The PDK used here is ASAP7 with modified .lib files: the timing, capacitance and power values were changed, while the .lef, .gds and wire RC files are unchanged. All results below are for the modified .lib, and differ from what the original PDK gives.

==> src/rtl/vga_capture.sv <==
// Video timing capture: locks onto hsync/vsync framing, tags pixels with coordinates and measures line/frame size.
// Optional frame checksum enabled by defining VGA_CAPTURE_CHECKSUM_EN.
module vga_capture #(
  parameter int WIDTH  = 256,
  parameter int HEIGHT = 192
) (
  input  logic        clk,
  input  logic        reset,
  input  logic        hsync,
  input  logic        vsync,
  input  logic [3:0]  red,
  input  logic [3:0]  green,
  input  logic [3:0]  blue,
  output logic        pixel_valid,
  output logic [15:0] pixel_x,
  output logic [15:0] pixel_y,
  output logic [11:0] pixel_rgb,
  output logic        frame_start,
  output logic        locked,
  output logic        sync_err,
  output logic [15:0] meas_width,
  output logic [15:0] meas_height,
  output logic [15:0] frame_checksum
);

  localparam logic [1:0] SEARCH = 2'd0;
  localparam logic [1:0] CHECK  = 2'd1;
  localparam logic [1:0] LOCKED = 2'd2;

  localparam logic [15:0] X_LAST = 16'(WIDTH - 1);
  localparam logic [15:0] Y_LAST = 16'(HEIGHT - 1);

  logic [1:0]  state_reg, state_next;
  logic        vsync_prev_reg;
  logic [15:0] x_reg, y_reg, x_next, y_next, cur_x, cur_y;
  logic [15:0] line_cnt_reg, line_cnt_inc;
  logic [15:0] hs_cnt_reg, hs_cnt_base, hs_cnt_next;
  logic        boundary, violation, valid_next, first_pixel, last_pixel;
  logic [11:0] rgb;

  always_comb begin
    rgb      = {red, green, blue};
    boundary = vsync_prev_reg && !vsync;
    // The boundary sample is pixel (0,0) regardless of where the counters had got to.
    cur_x    = boundary ? 16'd0 : x_reg;
    cur_y    = boundary ? 16'd0 : y_reg;

    first_pixel = (cur_x == 16'd0) && (cur_y == 16'd0);
    last_pixel  = (cur_x == X_LAST) && (cur_y == Y_LAST);

    if (cur_x == X_LAST) begin
      x_next = 16'd0;
      y_next = (cur_y == Y_LAST) ? 16'd0 : cur_y + 16'd1;
    end else begin
      x_next = cur_x + 16'd1;
      y_next = cur_y;
    end

    violation = (state_reg != SEARCH) &&
                ((hsync != (cur_x == X_LAST)) || (vsync != (cur_y == Y_LAST)));

    state_next = state_reg;
    case (state_reg)
      SEARCH: if (boundary) state_next = CHECK;
      CHECK: begin
        if (violation)     state_next = SEARCH;
        else if (boundary) state_next = LOCKED;
      end
      LOCKED: if (violation) state_next = SEARCH;
      default: state_next = SEARCH;
    endcase
    valid_next = (state_next == LOCKED);

    line_cnt_inc = (line_cnt_reg == 16'hFFFF) ? 16'hFFFF : line_cnt_reg + 16'd1;
    hs_cnt_base  = boundary ? 16'd0 : hs_cnt_reg;
    hs_cnt_next  = (hs_cnt_base == 16'hFFFF) ? 16'hFFFF : hs_cnt_base + {15'd0, hsync};
  end

  always_ff @(posedge clk) begin
    if (reset) begin
      state_reg      <= SEARCH;
      vsync_prev_reg <= 1'b0;
      x_reg          <= 16'd0;
      y_reg          <= 16'd0;
      line_cnt_reg   <= 16'd0;
      hs_cnt_reg     <= 16'd0;
      pixel_valid    <= 1'b0;
      pixel_x        <= 16'd0;
      pixel_y        <= 16'd0;
      pixel_rgb      <= 12'd0;
      frame_start    <= 1'b0;
      locked         <= 1'b0;
      sync_err       <= 1'b0;
      meas_width     <= 16'd0;
      meas_height    <= 16'd0;
    end else begin
      state_reg      <= state_next;
      vsync_prev_reg <= vsync;
      x_reg          <= x_next;
      y_reg          <= y_next;
      pixel_valid    <= valid_next;
      locked         <= valid_next;
      pixel_x        <= cur_x;
      pixel_y        <= cur_y;
      pixel_rgb      <= rgb;
      frame_start    <= valid_next && first_pixel;
      sync_err       <= violation;
      // Line length counts clocks since the previous hsync, inclusive of the hsync clock.
      if (hsync) begin
        meas_width   <= line_cnt_inc;
        line_cnt_reg <= 16'd0;
      end else begin
        line_cnt_reg <= line_cnt_inc;
      end
      if (boundary) meas_height <= hs_cnt_reg;
      hs_cnt_reg <= hs_cnt_next;
    end
  end

`ifdef VGA_CAPTURE_CHECKSUM_EN
  logic [15:0] acc_reg, acc_sum;

  assign acc_sum = (first_pixel ? 16'd0 : acc_reg) + {4'd0, rgb};

  always_ff @(posedge clk) begin
    if (reset) begin
      acc_reg        <= 16'd0;
      frame_checksum <= 16'd0;
    end else if (valid_next) begin
      acc_reg <= acc_sum;
      if (last_pixel) frame_checksum <= acc_sum;
    end
  end
`else
  assign frame_checksum = 16'd0;
`endif

endmodule

==> config.mk <==
export PLATFORM = asap7
export DESIGN_NAME = vga_capture
export DESIGN_NICKNAME = d
export VERILOG_FILES = /design/src/rtl/vga_capture.sv
export SDC_FILE = /design/constraint.sdc
export NUM_CORES = 1
export LEC_CHECK = 0
export BC_NLDM_LIB_FILES = /design/modified/asap7sc7p5t_AO_RVT_FF_nldm_211120.lib /design/modified/asap7sc7p5t_INVBUF_RVT_FF_nldm_220122.lib /design/modified/asap7sc7p5t_OA_RVT_FF_nldm_211120.lib /design/modified/asap7sc7p5t_SIMPLE_RVT_FF_nldm_211120.lib /design/modified/asap7sc7p5t_SEQ_RVT_FF_nldm_220123.lib
export BUFFER_PORTS_ARGS = -buffer_cell BUFx2_ASAP7_75t_R
export CAP_MARGIN = 10
export CELL_PAD_IN_SITES_DETAIL_PLACEMENT = 1
export CELL_PAD_IN_SITES_GLOBAL_PLACEMENT = 1
export CORE_UTILIZATION = 45
export CORNER = BC
export CTS_BUF_LIST = BUFx16f_ASAP7_75t_R
export DETAILED_ROUTE_END_ITERATION = 10
export PLACE_DENSITY = 0.85
export SETUP_SLACK_MARGIN = 40.0
export SLEW_MARGIN = 20
export SYNTH_ARGS = -nofsm -noshare
export SYNTH_HDL_FRONTEND = slang
export SYNTH_SLANG_ARGS = --single-unit
==> constraint.sdc <==
# times in ps, capacitances in fF
create_clock -name clk -period 320 [get_ports clk]
set_input_delay 64 -clock clk [delete_from_list [all_inputs] [get_ports clk]]
set_output_delay 64 -clock clk [all_outputs]
set_load 1 [all_outputs]
==> asap7_excerpts/config.mk <==
# Some lines of asap7/config.mk
# A value set with ?= is a default, which the design's own settings replace.
export DONT_USE_CELLS          = *x1p*_ASAP7* *xp*_ASAP7*
export DONT_USE_CELLS          += SDF* ICG*
export IO_PLACER_H             ?= M4
export IO_PLACER_V             ?= M5
export MIN_ROUTING_LAYER       ?= M2
export MIN_CLK_ROUTING_LAYER   ?= M4
export MAX_ROUTING_LAYER       ?= M7
==> asap7_excerpts/tech.lef <==
# Some lines of asap7/lef/asap7_tech_1x_201209.lef
LAYER M2
  TYPE ROUTING ;
  DIRECTION HORIZONTAL ;
  WIDTH 0.018 ;
  PITCH 0.045 0.036 ;
END M2
LAYER M3
  TYPE ROUTING ;
  DIRECTION VERTICAL ;
  PITCH 0.036 ;
  WIDTH 0.018 ;
END M3
LAYER M4
  TYPE ROUTING ;
  DIRECTION HORIZONTAL ;
  PITCH 0.048 ;
  WIDTH 0.024 ;
END M4
LAYER M5
  TYPE ROUTING ;
  DIRECTION VERTICAL ;
  PITCH 0.048 ;
  WIDTH 0.024 ;
END M5
LAYER M6
  TYPE ROUTING ;
  DIRECTION HORIZONTAL ;
  PITCH 0.064 ;
  WIDTH 0.032 ;
END M6
LAYER M7
  TYPE ROUTING ;
  DIRECTION VERTICAL ;
  PITCH 0.064 ;
  WIDTH 0.032 ;
  TYPE ROUTING ;
  DIRECTION VERTICAL ;
END M7
# Some lines of asap7/lef/asap7sc7p5t_28_R_1x_220121a.lef
SITE asap7sc7p5t
  CLASS CORE ;
  SIZE 0.054 BY 0.270 ;
END asap7sc7p5t
==> asap7_excerpts/setRC.tcl <==
# Some lines of asap7/setRC.tcl
# kohm/um and fF/um, for estimates until the routed wires are extracted.
set_layer_rc -layer M2 -resistance 4.62311E-02 -capacitance 1.84542E-01
set_layer_rc -layer M3 -resistance 3.63251E-02 -capacitance 1.53955E-01
set_layer_rc -layer M4 -resistance 2.03083E-02 -capacitance 1.89434E-01
set_layer_rc -layer M5 -resistance 1.93005E-02 -capacitance 1.71593E-01
set_layer_rc -layer M6 -resistance 1.18619E-02 -capacitance 1.76146E-01
set_layer_rc -layer M7 -resistance 1.25311E-02 -capacitance 1.47030E-01
set_wire_rc -signal -resistance 3.23151E-02 -capacitance 1.73323E-01
set_wire_rc -clock -resistance 5.13971E-02 -capacitance 1.44549E-01
==> asap7_excerpts/modified/cells.lib <==
/* modified .lib: these are not the original PDK's values */
/* An excerpt, not the whole library; the values are the modified ones that the flow read. It holds,
   for a selection of cell families, the type with the most instances after synthesis of the first
   run. It also covers part of the worst setup path after synthesis of the first run. Some of that
   path's arcs have their delay table, with only the index points near the path's slews and loads.
   The other tables are samples, cut to their first index points. Units and nominal conditions, the
   same in each file, are given once. Everything else is left out. */
/* /design/modified/asap7sc7p5t_AO_RVT_FF_nldm_211120.lib (modified) */
library (asap7sc7p5t_AO_RVT_FF_nldm_211120) {
  delay_model : table_lookup;
  capacitive_load_unit (1,ff);
  leakage_power_unit : "1pW";
  time_unit : "1ps";
  voltage_unit : "1V";
  input_threshold_pct_fall : 50;
  input_threshold_pct_rise : 50;
  nom_voltage : 0.77;
  output_threshold_pct_fall : 50;
  output_threshold_pct_rise : 50;
  slew_lower_threshold_pct_fall : 10;
  slew_lower_threshold_pct_rise : 10;
  slew_upper_threshold_pct_fall : 90;
  slew_upper_threshold_pct_rise : 90;
  lu_table_template (delay_template_7x7_x1) {
    variable_1 : input_net_transition;
    variable_2 : total_output_net_capacitance;
  }
  cell (AOI21x1_ASAP7_75t_R) {
    area : 0.11664;
    leakage_power () {
      value : 85.6402;
    }
    pin (Y) {
      direction : output;
      function : "(!A1 * !B) + (!A2 * !B)";
      max_capacitance : 23.04;
      timing () {
        related_pin : "A1";
        timing_sense : negative_unate;
        timing_type : combinational;
        cell_rise (delay_template_7x7_x1) {
          index_1 ("5, 10, 20");
          index_2 ("0.36, 0.72");
          values ( \
            "8.47476, 9.94621", \
            "9.80986, 11.4457", \
            "11.6365, 13.52" \
          );
        }
      }
    }
    pin (A1) {
      direction : input;
      capacitance : 1.09102;
    }
    pin (A2) {
      direction : input;
      capacitance : 0.958998;
    }
    pin (B) {
      direction : input;
      capacitance : 1.09263;
    }
  }
}
/* /design/modified/asap7sc7p5t_INVBUF_RVT_FF_nldm_220122.lib (modified) */
library (asap7sc7p5t_INVBUF_RVT_FF_nldm_211120) {
  lu_table_template (delay_template_7x7_x1) {
    variable_1 : input_net_transition;
    variable_2 : total_output_net_capacitance;
  }
  power_lut_template (power_template_7x7_x1) {
    variable_1 : input_transition_time;
    variable_2 : total_output_net_capacitance;
  }
  cell (BUFx2_ASAP7_75t_R) {
    area : 0.0729;
    leakage_power () {
      value : 120.9;
    }
    pin (Y) {
      direction : output;
      function : "A";
      max_capacitance : 92.16;
      internal_power () {
        related_pin : "A";
        rise_power (power_template_7x7_x1) {
          index_1 ("5, 10, 20");
          index_2 ("1.44, 2.88, 5.76");
          values ( \
            "0.189258, 0.197895, 0.207062", \
            "0.183593, 0.191113, 0.19984", \
            "0.178783, 0.184037, 0.188712" \
          );
        }
      }
    }
    pin (A) {
      direction : input;
      capacitance : 0.519338;
    }
  }
  cell (BUFx3_ASAP7_75t_R) {
    area : 0.08748;
    pin (Y) {
      direction : output;
      function : "A";
      max_capacitance : 92.16;
      timing () {
        related_pin : "A";
        timing_sense : positive_unate;
        timing_type : combinational;
        cell_fall (delay_template_7x7_x1) {
          index_1 ("5, 10");
          index_2 ("1.44, 2.88, 5.76");
          values ( \
            "11.9318, 13.51, 16.1721", \
            "13.5134, 15.0928, 17.7482" \
          );
        }
      }
    }
    pin (A) {
      direction : input;
      capacitance : 0.624162;
    }
  }
  cell (INVx1_ASAP7_75t_R) {
    area : 0.04374;
    leakage_power () {
      value : 39.1394;
    }
    pin (Y) {
      direction : output;
      function : "!A";
      max_capacitance : 46.08;
      timing () {
        related_pin : "A";
        timing_sense : negative_unate;
        timing_type : combinational;
        cell_rise (delay_template_7x7_x1) {
          index_1 ("5, 10");
          index_2 ("0.72, 1.44, 2.88");
          values ( \
            "5.61139, 7.74504, 11.9231", \
            "7.20825, 9.56193, 13.7211" \
          );
        }
      }
    }
    pin (A) {
      direction : input;
      capacitance : 0.519624;
    }
  }
}
/* /design/modified/asap7sc7p5t_OA_RVT_FF_nldm_211120.lib (modified) */
library (asap7sc7p5t_OA_RVT_FF_nldm_211120) {
  lu_table_template (delay_template_7x7_x1) {
    variable_1 : input_net_transition;
    variable_2 : total_output_net_capacitance;
  }
  cell (OA211x2_ASAP7_75t_R) {
    area : 0.11664;
    leakage_power () {
      value : 183.483;
    }
    pin (Y) {
      direction : output;
      function : "(A1 * B * C) + (A2 * B * C)";
      max_capacitance : 92.16;
      timing () {
        related_pin : "A1";
        timing_sense : positive_unate;
        timing_type : combinational;
        cell_rise (delay_template_7x7_x1) {
          index_1 ("5, 10");
          index_2 ("1.44, 2.88, 5.76");
          values ( \
            "19.1654, 22.0211, 26.7375", \
            "20.5709, 23.3318, 28.071" \
          );
        }
      }
    }
    pin (A1) {
      direction : input;
      capacitance : 0.416698;
    }
    pin (A2) {
      direction : input;
      capacitance : 0.439223;
    }
    pin (B) {
      direction : input;
      capacitance : 0.336503;
    }
    pin (C) {
      direction : input;
      capacitance : 0.344391;
    }
  }
}
/* /design/modified/asap7sc7p5t_SIMPLE_RVT_FF_nldm_211120.lib (modified) */
library (asap7sc7p5t_SIMPLE_RVT_FF_nldm_250407) {
  lu_table_template (delay_template_7x7) {
    variable_1 : input_net_transition;
    variable_2 : total_output_net_capacitance;
  }
  power_lut_template (power_template_7x7) {
    variable_1 : input_transition_time;
    variable_2 : total_output_net_capacitance;
  }
  cell (AND2x2_ASAP7_75t_R) {
    area : 0.08748;
    cell_leakage_power : 148.051;
    leakage_power () {
      value : 148.051;
    }
    pin (Y) {
      direction : output;
      function : "(A * B)";
      max_capacitance : 92.16;
    }
    pin (A) {
      direction : input;
      capacitance : 0.384558;
    }
    pin (B) {
      direction : input;
      capacitance : 0.392367;
    }
  }
  cell (AND3x1_ASAP7_75t_R) {
    area : 0.08748;
    pin (Y) {
      direction : output;
      function : "(A * B * C)";
      max_capacitance : 46.08;
      timing () {
        related_pin : "C";
        timing_sense : positive_unate;
        timing_type : combinational;
        cell_fall (delay_template_7x7) {
          index_1 ("10, 20");
          index_2 ("0.72, 1.44");
          values ( \
            "15.3302, 17.6128", \
            "18.6903, 21.0107" \
          );
        }
      }
    }
    pin (A) {
      direction : input;
      capacitance : 0.444259;
    }
    pin (B) {
      direction : input;
      capacitance : 0.416464;
    }
    pin (C) {
      direction : input;
      capacitance : 0.438884;
    }
  }
  cell (NAND2x1_ASAP7_75t_R) {
    area : 0.08748;
    cell_leakage_power : 75.2135;
    leakage_power () {
      value : 75.2135;
    }
    pin (Y) {
      direction : output;
      function : "(!A) + (!B)";
      max_capacitance : 46.08;
      timing () {
        related_pin : "A";
        timing_sense : negative_unate;
        timing_type : combinational;
        cell_rise (delay_template_7x7) {
          index_1 ("5, 10");
          index_2 ("0.72, 1.44, 2.88");
          values ( \
            "11.4773, 14.4407, 20.201", \
            "13.9031, 16.8841, 22.6837" \
          );
        }
      }
    }
    pin (A) {
      direction : input;
      capacitance : 0.852394;
    }
    pin (B) {
      direction : input;
      capacitance : 0.853634;
    }
  }
  cell (NOR2x1_ASAP7_75t_R) {
    area : 0.08748;
    cell_leakage_power : 91.2871;
    leakage_power () {
      value : 91.2871;
    }
    pin (Y) {
      direction : output;
      function : "(!A * !B)";
      max_capacitance : 46.08;
      timing () {
        related_pin : "A";
        timing_sense : negative_unate;
        timing_type : combinational;
        cell_rise (delay_template_7x7) {
          index_1 ("5, 10");
          index_2 ("0.72, 1.44");
          values ( \
            "6.31528, 8.07355", \
            "7.44964, 9.26403" \
          );
        }
      }
      internal_power () {
        related_pin : "B";
        rise_power (power_template_7x7) {
          index_1 ("5, 10, 20");
          index_2 ("0.72, 1.44");
          values ( \
            "0.54781, 0.56047", \
            "0.533735, 0.544234", \
            "0.531248, 0.536575" \
          );
        }
      }
    }
    pin (A) {
      direction : input;
      capacitance : 1.10033;
    }
    pin (B) {
      direction : input;
      capacitance : 1.11523;
    }
  }
  cell (OR3x1_ASAP7_75t_R) {
    area : 0.08748;
    cell_leakage_power : 109.938;
    leakage_power () {
      value : 109.938;
    }
    pin (Y) {
      direction : output;
      function : "(A) + (B) + (C)";
      max_capacitance : 46.08;
      timing () {
        related_pin : "B";
        timing_sense : positive_unate;
        timing_type : combinational;
        cell_fall (delay_template_7x7) {
          index_1 ("20, 40");
          index_2 ("0.72, 1.44");
          values ( \
            "31.9142, 35.5433", \
            "36.9023, 40.6508" \
          );
        }
      }
    }
    pin (A) {
      direction : input;
      capacitance : 0.601399;
    }
    pin (B) {
      direction : input;
      capacitance : 0.564132;
    }
    pin (C) {
      direction : input;
      capacitance : 0.594567;
    }
  }
  cell (OR4x1_ASAP7_75t_R) {
    area : 0.10206;
    pin (Y) {
      direction : output;
      function : "(A) + (B) + (C) + (D)";
      max_capacitance : 46.08;
      timing () {
        related_pin : "D";
        timing_sense : positive_unate;
        timing_type : combinational;
        cell_fall (delay_template_7x7) {
          index_1 ("20, 40");
          index_2 ("2.88, 5.76, 11.52");
          values ( \
            "50.2167, 61.4468, 81.5158", \
            "53.7747, 65.1006, 85.1926" \
          );
        }
      }
    }
    pin (A) {
      direction : input;
      capacitance : 0.604376;
    }
    pin (B) {
      direction : input;
      capacitance : 0.564553;
    }
    pin (C) {
      direction : input;
      capacitance : 0.563347;
    }
    pin (D) {
      direction : input;
      capacitance : 0.580008;
    }
  }
  cell (TIELOx1_ASAP7_75t_R) {
    area : 0.04374;
    cell_leakage_power : 1.52608;
    leakage_power () {
      value : 1.52608;
    }
    pin (L) {
      direction : output;
      function : "0";
    }
  }
  cell (XNOR2x2_ASAP7_75t_R) {
    area : 0.16038;
    cell_leakage_power : 254.702;
    leakage_power () {
      value : 254.702;
    }
    pin (Y) {
      direction : output;
      function : "(A * B) + (!A * !B)";
      max_capacitance : 92.16;
      timing () {
        related_pin : "A";
        timing_sense : non_unate;
        timing_type : combinational;
        cell_rise (delay_template_7x7) {
          index_1 ("5, 10");
          index_2 ("1.44, 2.88, 5.76");
          values ( \
            "20.7353, 23.0027, 27.0735", \
            "21.8907, 24.1635, 28.2302" \
          );
        }
      }
    }
    pin (A) {
      direction : input;
      capacitance : 1.0606;
    }
    pin (B) {
      direction : input;
      capacitance : 0.994053;
    }
  }
}
/* /design/modified/asap7sc7p5t_SEQ_RVT_FF_nldm_220123.lib (modified) */
library (asap7sc7p5t_SEQ_RVT_FF_nldm_220123) {
  lu_table_template (delay_template_7x7) {
    variable_1 : input_net_transition;
    variable_2 : total_output_net_capacitance;
  }
  power_lut_template (passive_power_template_7x1) {
    variable_1 : input_transition_time;
  }
  cell (DFFHQNx1_ASAP7_75t_R) {
    area : 0.2916;
    leakage_power () {
      value : 171.796;
    }
    pin (QN) {
      direction : output;
      function : "IQN";
      max_capacitance : 46.08;
      timing () {
        related_pin : "CLK";
        timing_sense : non_unate;
        timing_type : rising_edge;
        cell_fall (delay_template_7x7) {
          index_1 ("5, 10, 20");
          index_2 ("2.88, 5.76, 11.52");
          values ( \
            "39.0716, 47.4, 61.2909", \
            "40.5093, 48.8368, 62.7139", \
            "43.0566, 51.3868, 65.2924" \
          );
        }
      }
    }
    pin (CLK) {
      direction : input;
      capacitance : 0.381067;
      internal_power () {
        when : "(!D * !QN)";
        fall_power (passive_power_template_7x1) {
          index_1 ("5, 10, 20");
          values ( \
            "0.518256, 0.514073, 0.510349" \
          );
        }
      }
    }
    pin (D) {
      direction : input;
      capacitance : 0.453585;
    }
    ff (IQN,IQNN) {
      clocked_on : "CLK";
      next_state : "!D";
    }
  }
}
The following results are with the modified .lib, not the original.
# The excerpt's cells in the synthesized netlist of the first run

Instances and area:

| cell                          | number | area (µm²) |
|---|---|---|
| DFFHQNx1                      | 145    | 42.282 |
| BUFx2                         | 91     | 6.634 |
| INVx1                         | 90     | 3.937 |
| NOR2x1                        | 69     | 6.036 |
| AND2x2                        | 35     | 3.062 |
| OR3x1                         | 32     | 2.799 |
| NAND2x1                       | 27     | 2.362 |
| OA211x2                       | 24     | 2.799 |
| OR4x1                         | 22     | 2.245 |
| XNOR2x2                       | 21     | 3.368 |
| AOI21x1                       | 20     | 2.333 |
| AND3x1                        | 19     | 1.662 |
| BUFx3                         | 1      | 0.087 |
| TIELOx1                       | 1      | 0.044 |
| types not in the excerpt (16) | 129    | 14.755 |
| total                         | 726    | 94.406 |

# Slew, load and delay along the worst setup path after synthesis of the first run

Ideal clock, no wire load.

Path type: flip-flop to flip-flop
Clock arrival at the launching flip-flop: 0.0 ps

Arcs:

| cell     | timing arc | edge in and out | input slew (ps) | load (fF) | arc delay (ps) |
|---|---|---|---|---|---|
| DFFHQNx1 | CLK to QN  | rise to fall    | 0.0             | 3.81      | 40.3 |
| OR4x1    | D to Y     | fall to fall    | 27.3            | 3.06      | 52.2 |
| OR5x1    | E to Y     | fall to fall    | 30.8            | 3.13      | 62.7 |
| OR5x1    | D to Y     | fall to fall    | 33.9            | 2.98      | 62.8 |
| OR3x1    | B to Y     | fall to fall    | 33.4            | 0.43      | 33.8 |
| AND3x1   | C to Y     | fall to fall    | 10.9            | 0.62      | 15.3 |
| BUFx3    | A to Y     | fall to fall    | 6.7             | 0.45      | 11.4 |

Data arrival time: 278.5 ps
Required time: 315.3 ps
Path slack: 36.8 ps

The following results are with the modified .lib, not the original.
==> metrics.csv, run 1 <==
stage,metric,value,unit
power,pwr/cell area,12400,mW/mm^2
place,Final Wtd Congestion,0.555,
global_route,first-pass GRT wire length,2.87,mm
sta,fin. max-slew vios,0,
setup_path,slowest cell on the critical path,OR4x2,
drt,Residual DRC,0,
drt,Avg Vias per Cell,6.73,
setup_path,CP top delay family,simple AND/OR/NAND/NOR gates,
logic_synthesis,cell with the most instances after synthesis,DFFHQNx1,
sta,RSZ-0062 raised after global routing,true,
drt,1st-pass router iterations,4,
place,dpl ws,9.35,ps
drt,1st-iter DRT viols,202,
global_route,via count of the first global-routing pass,6152,
setup_path,CP required,352,ps
floorplan,Placeable Area,206,sq um
drt,DRT M2 WL,622,microns
floorplan,I/O Pins,112,
clock_network,Max clock buf depth,2,
logic_synthesis,Synth area leaders,"DFFHQNx1 (45%), BUFx2 (7.0%), NOR2x1 (6.4%)",
sta,Fin Setup TNS,0,ps
clock_network,CTS root buf,BUFx16f,
floorplan,Die ar.,272,sq um
hold_path,HP Class,flop to flop,
hold_path,hold depth,1,
floorplan,Die X,16.5,microns
sta,Max Freq,3580,MHz
setup_path,buffers and inverters on the worst path,1,
sta,final period utilization,0.873,
drt,routed vias,6128,
sta,Fin. Hold Viols,0,
logic_synthesis,xor/xnor share of the synthesized area,0.0510,
global_route,Total GRT Usage,0.0818,
floorplan,initial core utilization,0.458,
finish,fin area,109,sq um
setup_path,"setup slack, reg-to-reg",41,ps
setup_path,cell chain of the critical path,OR3x2 > OR4x2 > BUFx4f > OR5x1 > XNOR2x2 > AND2x2,
drt,post-route ant nets,0,
logic_synthesis,"Avg Cell Area, Syn",0.130,sq um
finish,final std cells w/o fill,911,
global_route,largest net degree at the start of global routing,27,
place,dpl cell area,100,sq um
place,# port buffers,95,
clock_network,clock transition at the registers of the reported paths,9,ps
drt,Top Metal Used,M5,
setup_path,max incr delay on CP,61,ps
hold_path,Hold Crit Start,meas_width[1],
logic_synthesis,Netlist cell types,30,
logic_synthesis,ys async rst share,0,
sta,Slew @ Worst Pin,96.2,ps
logic_synthesis,Mapped Cells,726,
setup_path,R2R Path End,y_reg[4],
setup_path,WP data arrival,311,ps
finish,layout cell share with drive strength beyond 1,0.357,
floorplan,# rows,53,
sta,Slew HR,0.699,
sta,clock skew,4.78,ps
run,Max Cap Viol,0,
setup_path,CP startpoint,x_reg[2],
logic_synthesis,synth cell count leaders,"DFFHQNx1 (145), BUFx2 (91), INVx1 (90)",
clock_network,# hold bufs at CTS,0,
place,post-DP HPWL,1.30,mm
finish,fillers,1368,
logic_synthesis,warning count from the yosys run,1,
clock_network,TritonCTS Buffers,17,
setup_path,CP endpoint kind,flop,
sta,final hold slack,31.9,ps
sta,"Min Clock Period, post-route",279,ps
logic_synthesis,simple logic cell fraction of the synthesized area,0.261,
logic_synthesis,sequential area share after synthesis,0.448,
floorplan,Chip Height,16.5,microns
setup_path,reg2reg start,x_reg[2],
finish,Layout area overhead,15.4,%
global_route,"Remaining Overflow, GRT",0,
sta,final worst setup slack,40.7,ps
finish,antenna cell count,0,
logic_synthesis,Yosys top cell by area,DFFHQNx1,
clock_network,CTS tree,done,
drt,WL M4,120,microns
drt,Routed M3 length,971,microns
clock_network,CTS H-Tree Depth,4,
drt,Routed WL,1.78,mm
setup_path,crit-path max FO,11,
logic_synthesis,adder-cell share of the synthesized area,0,
logic_synthesis,share of the synthesized area in the top cell type,0.448,
sta,final setup violation count,0,
power,worst vdd ir,4920,uV
finish,multi-input logic area,41.4,sq um
hold_path,hold endpoint,meas_width[1],
logic_synthesis,Seq cells post-synth,145,
setup_path,Crit Path Category,flop to flop,
place,placed cells,873,
finish,final core occ,0.528,
finish,register area,42.3,sq um
power,"Power, Total",1.36,mW
clock_network,CTS sink count,145,
logic_synthesis,ys flop type,DFFHQNx1,
power,leakage,95.9,nW
logic_synthesis,largest family of logic cells by synthesized area,simple AND/OR/NAND/NOR gates,
status,outcome,"complete, no violations",
logic_synthesis,Post-Syn Area,94.4,sq um
logic_synthesis,compound-cell area share of the yosys netlist,0.126,
drt,drt wl/cell,1.96,microns
setup_path,Critical Path Start Type,flop,
clock_network,Skew-Pair Late Insertion Delay,45,ps
finish,nets@finish,808,
setup_path,Reg2Reg Depth,6,
## cell families (layout without fill, tap and decap cells)
group / count (synthesis) / after routing
AOI/OAI and AO/OA: 103 / 103
xor gates and xnor gates: 30 / 30
buffers and inverters: 183 / 247
DFF: 145 / 145
other: 1 / 16
and+or+nand+nor: 264 / 264
## placed cells by master (no fill, tap or decap), types with 6 or more instances in the layout
cell	n
OR4x1	21
OAI21x1	18
OA21x2	14
AOI21x1	20
BUFx2	95
DFFHQNx1	143
AO21x1	13
INVx1	90
XOR2x2	9
OR5x1	19
BUFx3	28
OR3x1	31
TIELOx1	16
XNOR2x2	21
AND2x2	35
OR2x2	19
AND4x1	16
NAND2x1	26
OA211x2	24
AND3x1	19
OAI22x1	6
BUFx16f	20
NOR2x1	68
## power by group
group          switching, mW  internal, mW  total [mW]
Clock                  0.278         0.496       0.774
Combinational         0.0432        0.0331      0.0764
Sequential           0.00659         0.499       0.506
## per-layer routing
metal  vias up  track usage
M1        2455            -
M2        3303        0.158
M3         278        0.185
M4          92       0.0283
M5           0       0.0249
M6           0            0
M7           -            0
## how the worst max path moves through the flow
stage	depth (start not counted)	endpoint
2_1_floorplan	6	x_reg[15]
3_3_place_gp	7	x_reg[15]
3_5_place_dp	7	x_reg[15]
4_1_cts	5	y_reg[15]
5_1_grt	5	y_reg[15]
6_report	6	y_reg[4]
## worst register-to-register path, stage delays in order, from the launching register on
cell      delay (ps)
DFFHQNx2          46
OR3x2             47
OR4x2             62
BUFx4f            27
OR5x1             49
XNOR2x2           23
AND2x2            16
## area by class of cell
type / instances / area share
well taps: 106 / 0.0284
clock inverters: 12 / 0.0132
multi-input cells: 397 / 0.380
repair buffers: 125 / 0.0885
inverters: 90 / 0.0361
tie cells: 16 / 0.00642
flip-flops and latches: 145 / 0.388
clock buffers: 20 / 0.0589
## what timing repair did
| item | in CTS | in global routing |
|---|---|---|
| setup endpoints to repair | 5 | 10 |
| pin swaps | 2 | 5 |
| gates resized for setup | 1 | 4 |
| setup buffers | 1 | 5 |
Power figures use the tool's default switching activity.
==> inputs of run 2 (changes only) <==
--- a/config.mk
+++ b/config.mk
@@ -10,6 +10,7 @@
 export CAP_MARGIN = 10
 export CELL_PAD_IN_SITES_DETAIL_PLACEMENT = 1
 export CELL_PAD_IN_SITES_GLOBAL_PLACEMENT = 1
+export CORE_ASPECT_RATIO = 0.6
 export CORE_UTILIZATION = 45
 export CORNER = BC
 export CTS_BUF_LIST = BUFx16f_ASAP7_75t_R
The following results are with the modified .lib, not the original.
==> run 2 against run 1 <==
  * Hold slack better by 0.10 ps
  * Maximum frequency is 1.8% higher
  * Register-to-register slack better by 5 ps
  * Count of clock-buffer cells in the layout is 2 lower
  * Clock skew is 0.30 ps higher
==> metrics.csv, run 2 (synthesis gave the netlist of run 1 again) <==
stage,metric,value,unit,change
floorplan,Chip Height,13.2,microns,-20%
setup_path,crit-path max FO,17,,+6
drt,Residual DRC,0,,unchanged
drt,drt wl/cell,2.08,microns,+6.1%
place,# port buffers,95,,unchanged
sta,Slew @ Worst Pin,90.6,ps,-5.59 ps
hold_path,HP Class,flop to flop,,
finish,"commonest non-fill, non-tap cell in the layout",DFFHQNx1,,
setup_path,Critical Path Start Type,flop,,
floorplan,initial core utilization,0.458,,about the same
setup_path,WP data arrival,306,ps,-5 ps
drt,routed vias,6199,,+1.2%
clock_network,CTS tree,done,,
setup_path,CP endpoint kind,flop,,
sta,RSZ-0062 raised after global routing,false,,
place,post-DP HPWL,1.33,mm,+2.2%
drt,post-route ant nets,0,,unchanged
finish,layout cell share with drive strength beyond 1,0.352,,-0.00409
floorplan,Placeable Area,206,sq um,about the same
finish,final std cells w/o fill,885,,-2.9%
sta,Fin Setup TNS,0,ps,unchanged
global_route,"Remaining Overflow, GRT",0,,unchanged
sta,Max Freq,3650,MHz,+1.8%
global_route,first-pass GRT wire length,2.96,mm,+3.0%
sta,final setup violation count,0,,unchanged
drt,1st-pass router iterations,4,,unchanged
sta,fin. max-slew vios,0,,unchanged
global_route,via count of the first global-routing pass,6033,,-1.9%
setup_path,CP required,352,ps,about the same
sta,final hold slack,32.0,ps,+0.103 ps
floorplan,Die ar.,274,sq um,+0.69%
run,Max Cap Viol,0,,unchanged
place,dpl ws,9.81,ps,+0.464 ps
floorplan,I/O Pins,112,,unchanged
sta,"Min Clock Period, post-route",274,ps,-5.04 ps
sta,final worst setup slack,45.7,ps,+5.04 ps
power,leakage,94.5,nW,-1.5%
floorplan,# rows,41,,-23%
sta,Fin. Hold Viols,0,,unchanged
sta,clock skew,5.09,ps,+0.302 ps
finish,fillers,1347,,-1.5%
power,"Power, Total",1.28,mW,-5.5%
power,pwr/cell area,12000,mW/mm^2,-3.6%
finish,Layout area overhead,13.2,%,
sta,Slew HR,0.717,,+0.0175
sta,final period utilization,0.857,,-0.0157
drt,Routed WL,1.84,mm,+3.1%
finish,nets@finish,807,,-0.12%
clock_network,clock transition at the registers of the reported paths,8,ps,about the same
floorplan,Die X,20.7,microns,+26%
clock_network,CTS sink count,145,,unchanged
place,placed cells,847,,-3.0%
global_route,Total GRT Usage,0.0834,,+0.00152
finish,antenna cell count,0,,unchanged
finish,most frequent cells in the layout,"DFFHQNx1 (143), BUFx2 (95), INVx1 (91)",,
clock_network,Max clock buf depth,2,,unchanged
clock_network,TritonCTS Buffers,17,,unchanged
clock_network,CTS H-Tree Depth,4,,unchanged
status,outcome,"complete, no violations",,
clock_network,Skew-Pair Late Insertion Delay,45,ps,about the same
clock_network,CTS root buf,BUFx16f,,
drt,Avg Vias per Cell,7.00,,+4.1%
power,worst vdd ir,5810,uV,+18%
global_route,largest net degree at the start of global routing,39,,+44%
drt,1st-iter DRT viols,200,,-0.99%
setup_path,Crit Path Category,flop to flop,,
place,Final Wtd Congestion,0.569,,+2.5%
run 2: changes by cell type in the layout (fill, tap and decap cells not counted):
cell	delta
CKINVDCx6p67	-1
BUFx3	+1
CKINVDCx5p33	-1
INVx5	-3
INVx2	+2
OR4x2	-1
INVx1	+1
BUFx4f	-1
BUFx16f	-2
BUFx6f	-1
INVx3	+3
OR4x1	+1
run 2: critical path: stages (launching register included):
cell and delay [ps]:
DFFHQNx2 48, OR3x2 44, OR4x1 44, BUFx3 27, OR5x1 51, XOR2x2 28, AND2x2 16
run 2: timing repair:
item                       in CTS  in global routing
cloned                          0                  0
setup buffers                   2                  5
setup endpoints to repair       3                  9
gates resized for setup         0                  3
pin swaps                       2                  4
hold buffers                    0                  0
run 2: per-layer routing:
metal	share of wire	wire length, microns	GRT usage	up-vias
M6	0	0	0	0
M1	-	-	-	2452
M2	0.40	732	0.189	3335
M3	0.49	892	0.162	321
M4	0.081	149	0.0310	91
M7	0	0	0	-
M5	0.035	64	0.0263	0
run 2: power by group:
part           internal (mW)  total, mW  leakage, nW  switching (mW)
combinational         0.0320     0.0742         58.5          0.0421
sequential             0.500      0.507         27.2         0.00757
clock                  0.443      0.700         8.79           0.258
total                  0.974       1.28         94.5           0.307
run 2: path summary, 6_finish.rpt:
path,from,slack (ps),cells after the start,end
worst max register to register,x_reg[1],46,6,y_reg[10]
worst min register to register,meas_width[1],32,1,meas_width[1]
worst min-delay path,meas_width[1],32,1,meas_width[1]
worst max-delay path,x_reg[1],46,6,y_reg[10]
run 2: layout make-up:
type	count	area (sq um)	share of cell area
inverter	90	3.94	0.0368
multi-input combinational	397	41.4	0.388
timing repair buffer	124	9.46	0.0886
sequential	145	42.3	0.396
tap	82	2.39	0.0224
clock inverter	13	0.846	0.00792
clock buffer	18	5.77	0.0540
tie	16	0.700	0.00655
run 2: stage by stage:
step / util / instance area (sq um)
floorplan: - / 95.1
global placement: 0.483 / 99.6
detailed placement: 0.483 / 99.6
CTS: 0.516 / 106
global route: 0.518 / 107
finish: 0.518 / 107
==> inputs of run 3 (changes only) <==
--- a/config.mk
+++ b/config.mk
@@ -11,11 +11,11 @@
 export CELL_PAD_IN_SITES_DETAIL_PLACEMENT = 1
 export CELL_PAD_IN_SITES_GLOBAL_PLACEMENT = 1
 export CORE_ASPECT_RATIO = 0.6
-export CORE_UTILIZATION = 45
+export CORE_UTILIZATION = 49
 export CORNER = BC
 export CTS_BUF_LIST = BUFx16f_ASAP7_75t_R
 export DETAILED_ROUTE_END_ITERATION = 10
-export PLACE_DENSITY = 0.85
+export PLACE_DENSITY = 0.91
 export SETUP_SLACK_MARGIN = 40.0
 export SLEW_MARGIN = 20
 export SYNTH_ARGS = -nofsm -noshare
==> constraint.sdc (replaced) <==
# times in ps, capacitances in fF
create_clock -name clk -period 330 [get_ports clk]
set_input_delay 66 -clock clk [delete_from_list [all_inputs] [get_ports clk]]
set_output_delay 66 -clock clk [all_outputs]
set_load 1 [all_outputs]
The following results are with the modified .lib, not the original.
==> run 3 against run 2 <==
  * Clock power increased by 2%
  * Setup slack better by 1.7 ps
  * Count of clock-buffer cells in the layout grew 1
  * Sequential share of layout area decreased by 0.19 points
  * Hold slack lost 0.37 ps
  * Die area fell by 7.2%
  * Register-to-register slack gained 2 ps
  * Utilization grew 5.2 points
  * Global-route usage up 0.72 points
  * Final area increased by 0.42%
  * Critical path type unchanged
  * Largest cell class unchanged
  * Largest power group unchanged
  * Highest routed layer unchanged
==> metrics.csv, run 3 (synthesis gave the netlist of run 1 again) <==
stage,metric,value,unit,change
power,worst vdd ir,6150,uV,+5.9%
clock_network,clock transition at the registers of the reported paths,8,ps,about the same
setup_path,CP endpoint kind,flop,,
drt,Avg Vias per Cell,7.07,,+0.89%
global_route,first-pass GRT wire length,2.97,mm,+0.58%
clock_network,Max clock buf depth,2,,unchanged
finish,layout cell share with drive strength beyond 1,0.348,,-0.00455
power,leakage,94.6,nW,+0.14%
finish,final core occ,0.570,,+0.0520
power,"Power, Total",1.28,mW,-0.13%
setup_path,Crit Path Category,flop to flop,,
power,pwr/cell area,11900,mW/mm^2,-0.55%
drt,drt wl/cell,2.07,microns,-0.20%
sta,final period utilization,0.856,,about the same
clock_network,CTS tree,done,,
clock_network,CTS H-Tree Depth,4,,unchanged
place,Final Wtd Congestion,0.581,,+2.2%
floorplan,Die X,19.9,microns,-3.8%
setup_path,WP data arrival,320,ps,+14 ps
clock_network,CTS sink count,145,,unchanged
global_route,"Remaining Overflow, GRT",0,,unchanged
sta,final hold slack,31.6,ps,-0.365 ps
floorplan,Placeable Area,188,sq um,-8.7%
place,# port buffers,95,,unchanged
global_route,Total GRT Usage,0.0905,,+0.00715
drt,post-route ant nets,0,,unchanged
finish,final std cells w/o fill,880,,-0.56%
setup_path,Critical Path Start Type,flop,,
place,placed cells,845,,-0.24%
status,outcome,"complete, no violations",,
finish,nets@finish,805,,-0.25%
finish,most frequent cells in the layout,"DFFHQNx1 (145), BUFx2 (95), INVx1 (92)",,
clock_network,CTS root buf,BUFx16f,,
sta,Slew HR,0.758,,+0.0409
finish,fin area,107,sq um,+0.42%
drt,Residual DRC,0,,unchanged
sta,Fin. Hold Viols,0,,unchanged
clock_network,Skew-Pair Late Insertion Delay,44,ps,about the same
setup_path,CP required,368,ps,+16 ps
floorplan,I/O Pins,112,,unchanged
finish,antenna cell count,0,,unchanged
hold_path,HP Class,flop to flop,,
setup_path,crit-path max FO,5,,-12
drt,1st-iter DRT viols,176,,-12%
sta,clock skew,4.30,ps,-0.791 ps
drt,routed vias,6219,,+0.32%
run,Max Cap Viol,0,,unchanged
global_route,largest net degree at the start of global routing,29,,-26%
floorplan,Chip Height,12.8,microns,-3.5%
clock_network,TritonCTS Buffers,17,,unchanged
sta,Fin Setup TNS,0,ps,unchanged
drt,1st-pass router iterations,4,,unchanged
global_route,via count of the first global-routing pass,6114,,+1.3%
finish,"commonest non-fill, non-tap cell in the layout",DFFHQNx1,,
place,dpl ws,31.1,ps,+21.3 ps
sta,final setup violation count,0,,unchanged
sta,fin. max-slew vios,0,,unchanged
sta,final worst setup slack,47.4,ps,+1.67 ps
place,dpl cell area,99.7,sq um,+0.18%
floorplan,Die ar.,254,sq um,-7.2%
floorplan,# rows,39,,-4.9%
floorplan,initial core utilization,0.502,,+0.0438
finish,Layout area overhead,13.6,%,
setup_path,Reg2Reg Depth,5,,-1
clock_network,# hold bufs at CTS,0,,unchanged
sta,Slew @ Worst Pin,77.6,ps,-13.1 ps
hold_path,hold depth,1,,unchanged
drt,Routed WL,1.82,mm,-0.76%
sta,RSZ-0062 raised after global routing,false,,
sta,Max Freq,3540,MHz,-2.9%
sta,"Min Clock Period, post-route",283,ps,+8.33 ps
place,post-DP HPWL,1.31,mm,-1.2%
==> run 3: path summary, 6_finish.rpt <==
| kind | start | to | slack, ps |
|---|---|---|---|
| max | y_reg[5] | y_reg[15] | 47 |
| min | meas_width[7] | meas_width[7] | 32 |
| max reg2reg | y_reg[5] | y_reg[15] | 47 |
| min reg2reg | meas_width[7] | meas_width[7] | 32 |
==> run 3: final cells by class <==
class                   instances  area (sq um)
clock buffers                  19          6.09
clock inverters                13          1.18
fillers                      1243          80.9
inverters                      90          3.94
multi-input cells             397          41.4
flip-flops and latches        145          42.3
well taps                      78          2.27
tie cells                      16         0.700
repair buffers                122          9.40
==> run 3: per-layer routing <==
| metal | up-vias | global-route usage | wire length (microns) |
|---|---|---|---|
| M7 | - | 0 | 0 |
| M6 | 0 | 0 | 0 |
| M5 | 0 | 0.0304 | 61 |
| M4 | 74 | 0.0314 | 180 |
| M3 | 349 | 0.177 | 864 |
| M2 | 3347 | 0.205 | 718 |
| M1 | 2449 | - | - |
==> run 3: critical path: stages (launching register included) <==
cell and delay [ps]:
DFFHQNx1 46, OR4x1 55, OR5x1 58, OR5x1 64, OR3x1 37, AND3x1 17
==> run 3: power by group <==
group	leakage [nW]	internal, mW	switching (mW)
clock	9.41	0.455	0.260
sequential	27.1	0.484	0.00645
combinational	58.1	0.0321	0.0422
total	94.6	0.972	0.308
==> run 3: what timing repair did <==
action,CTS,global route
gates cloned,0,0
setup endpoints to repair,1,5
resized for setup,0,1
pin swaps,1,1
setup buffers,2,1
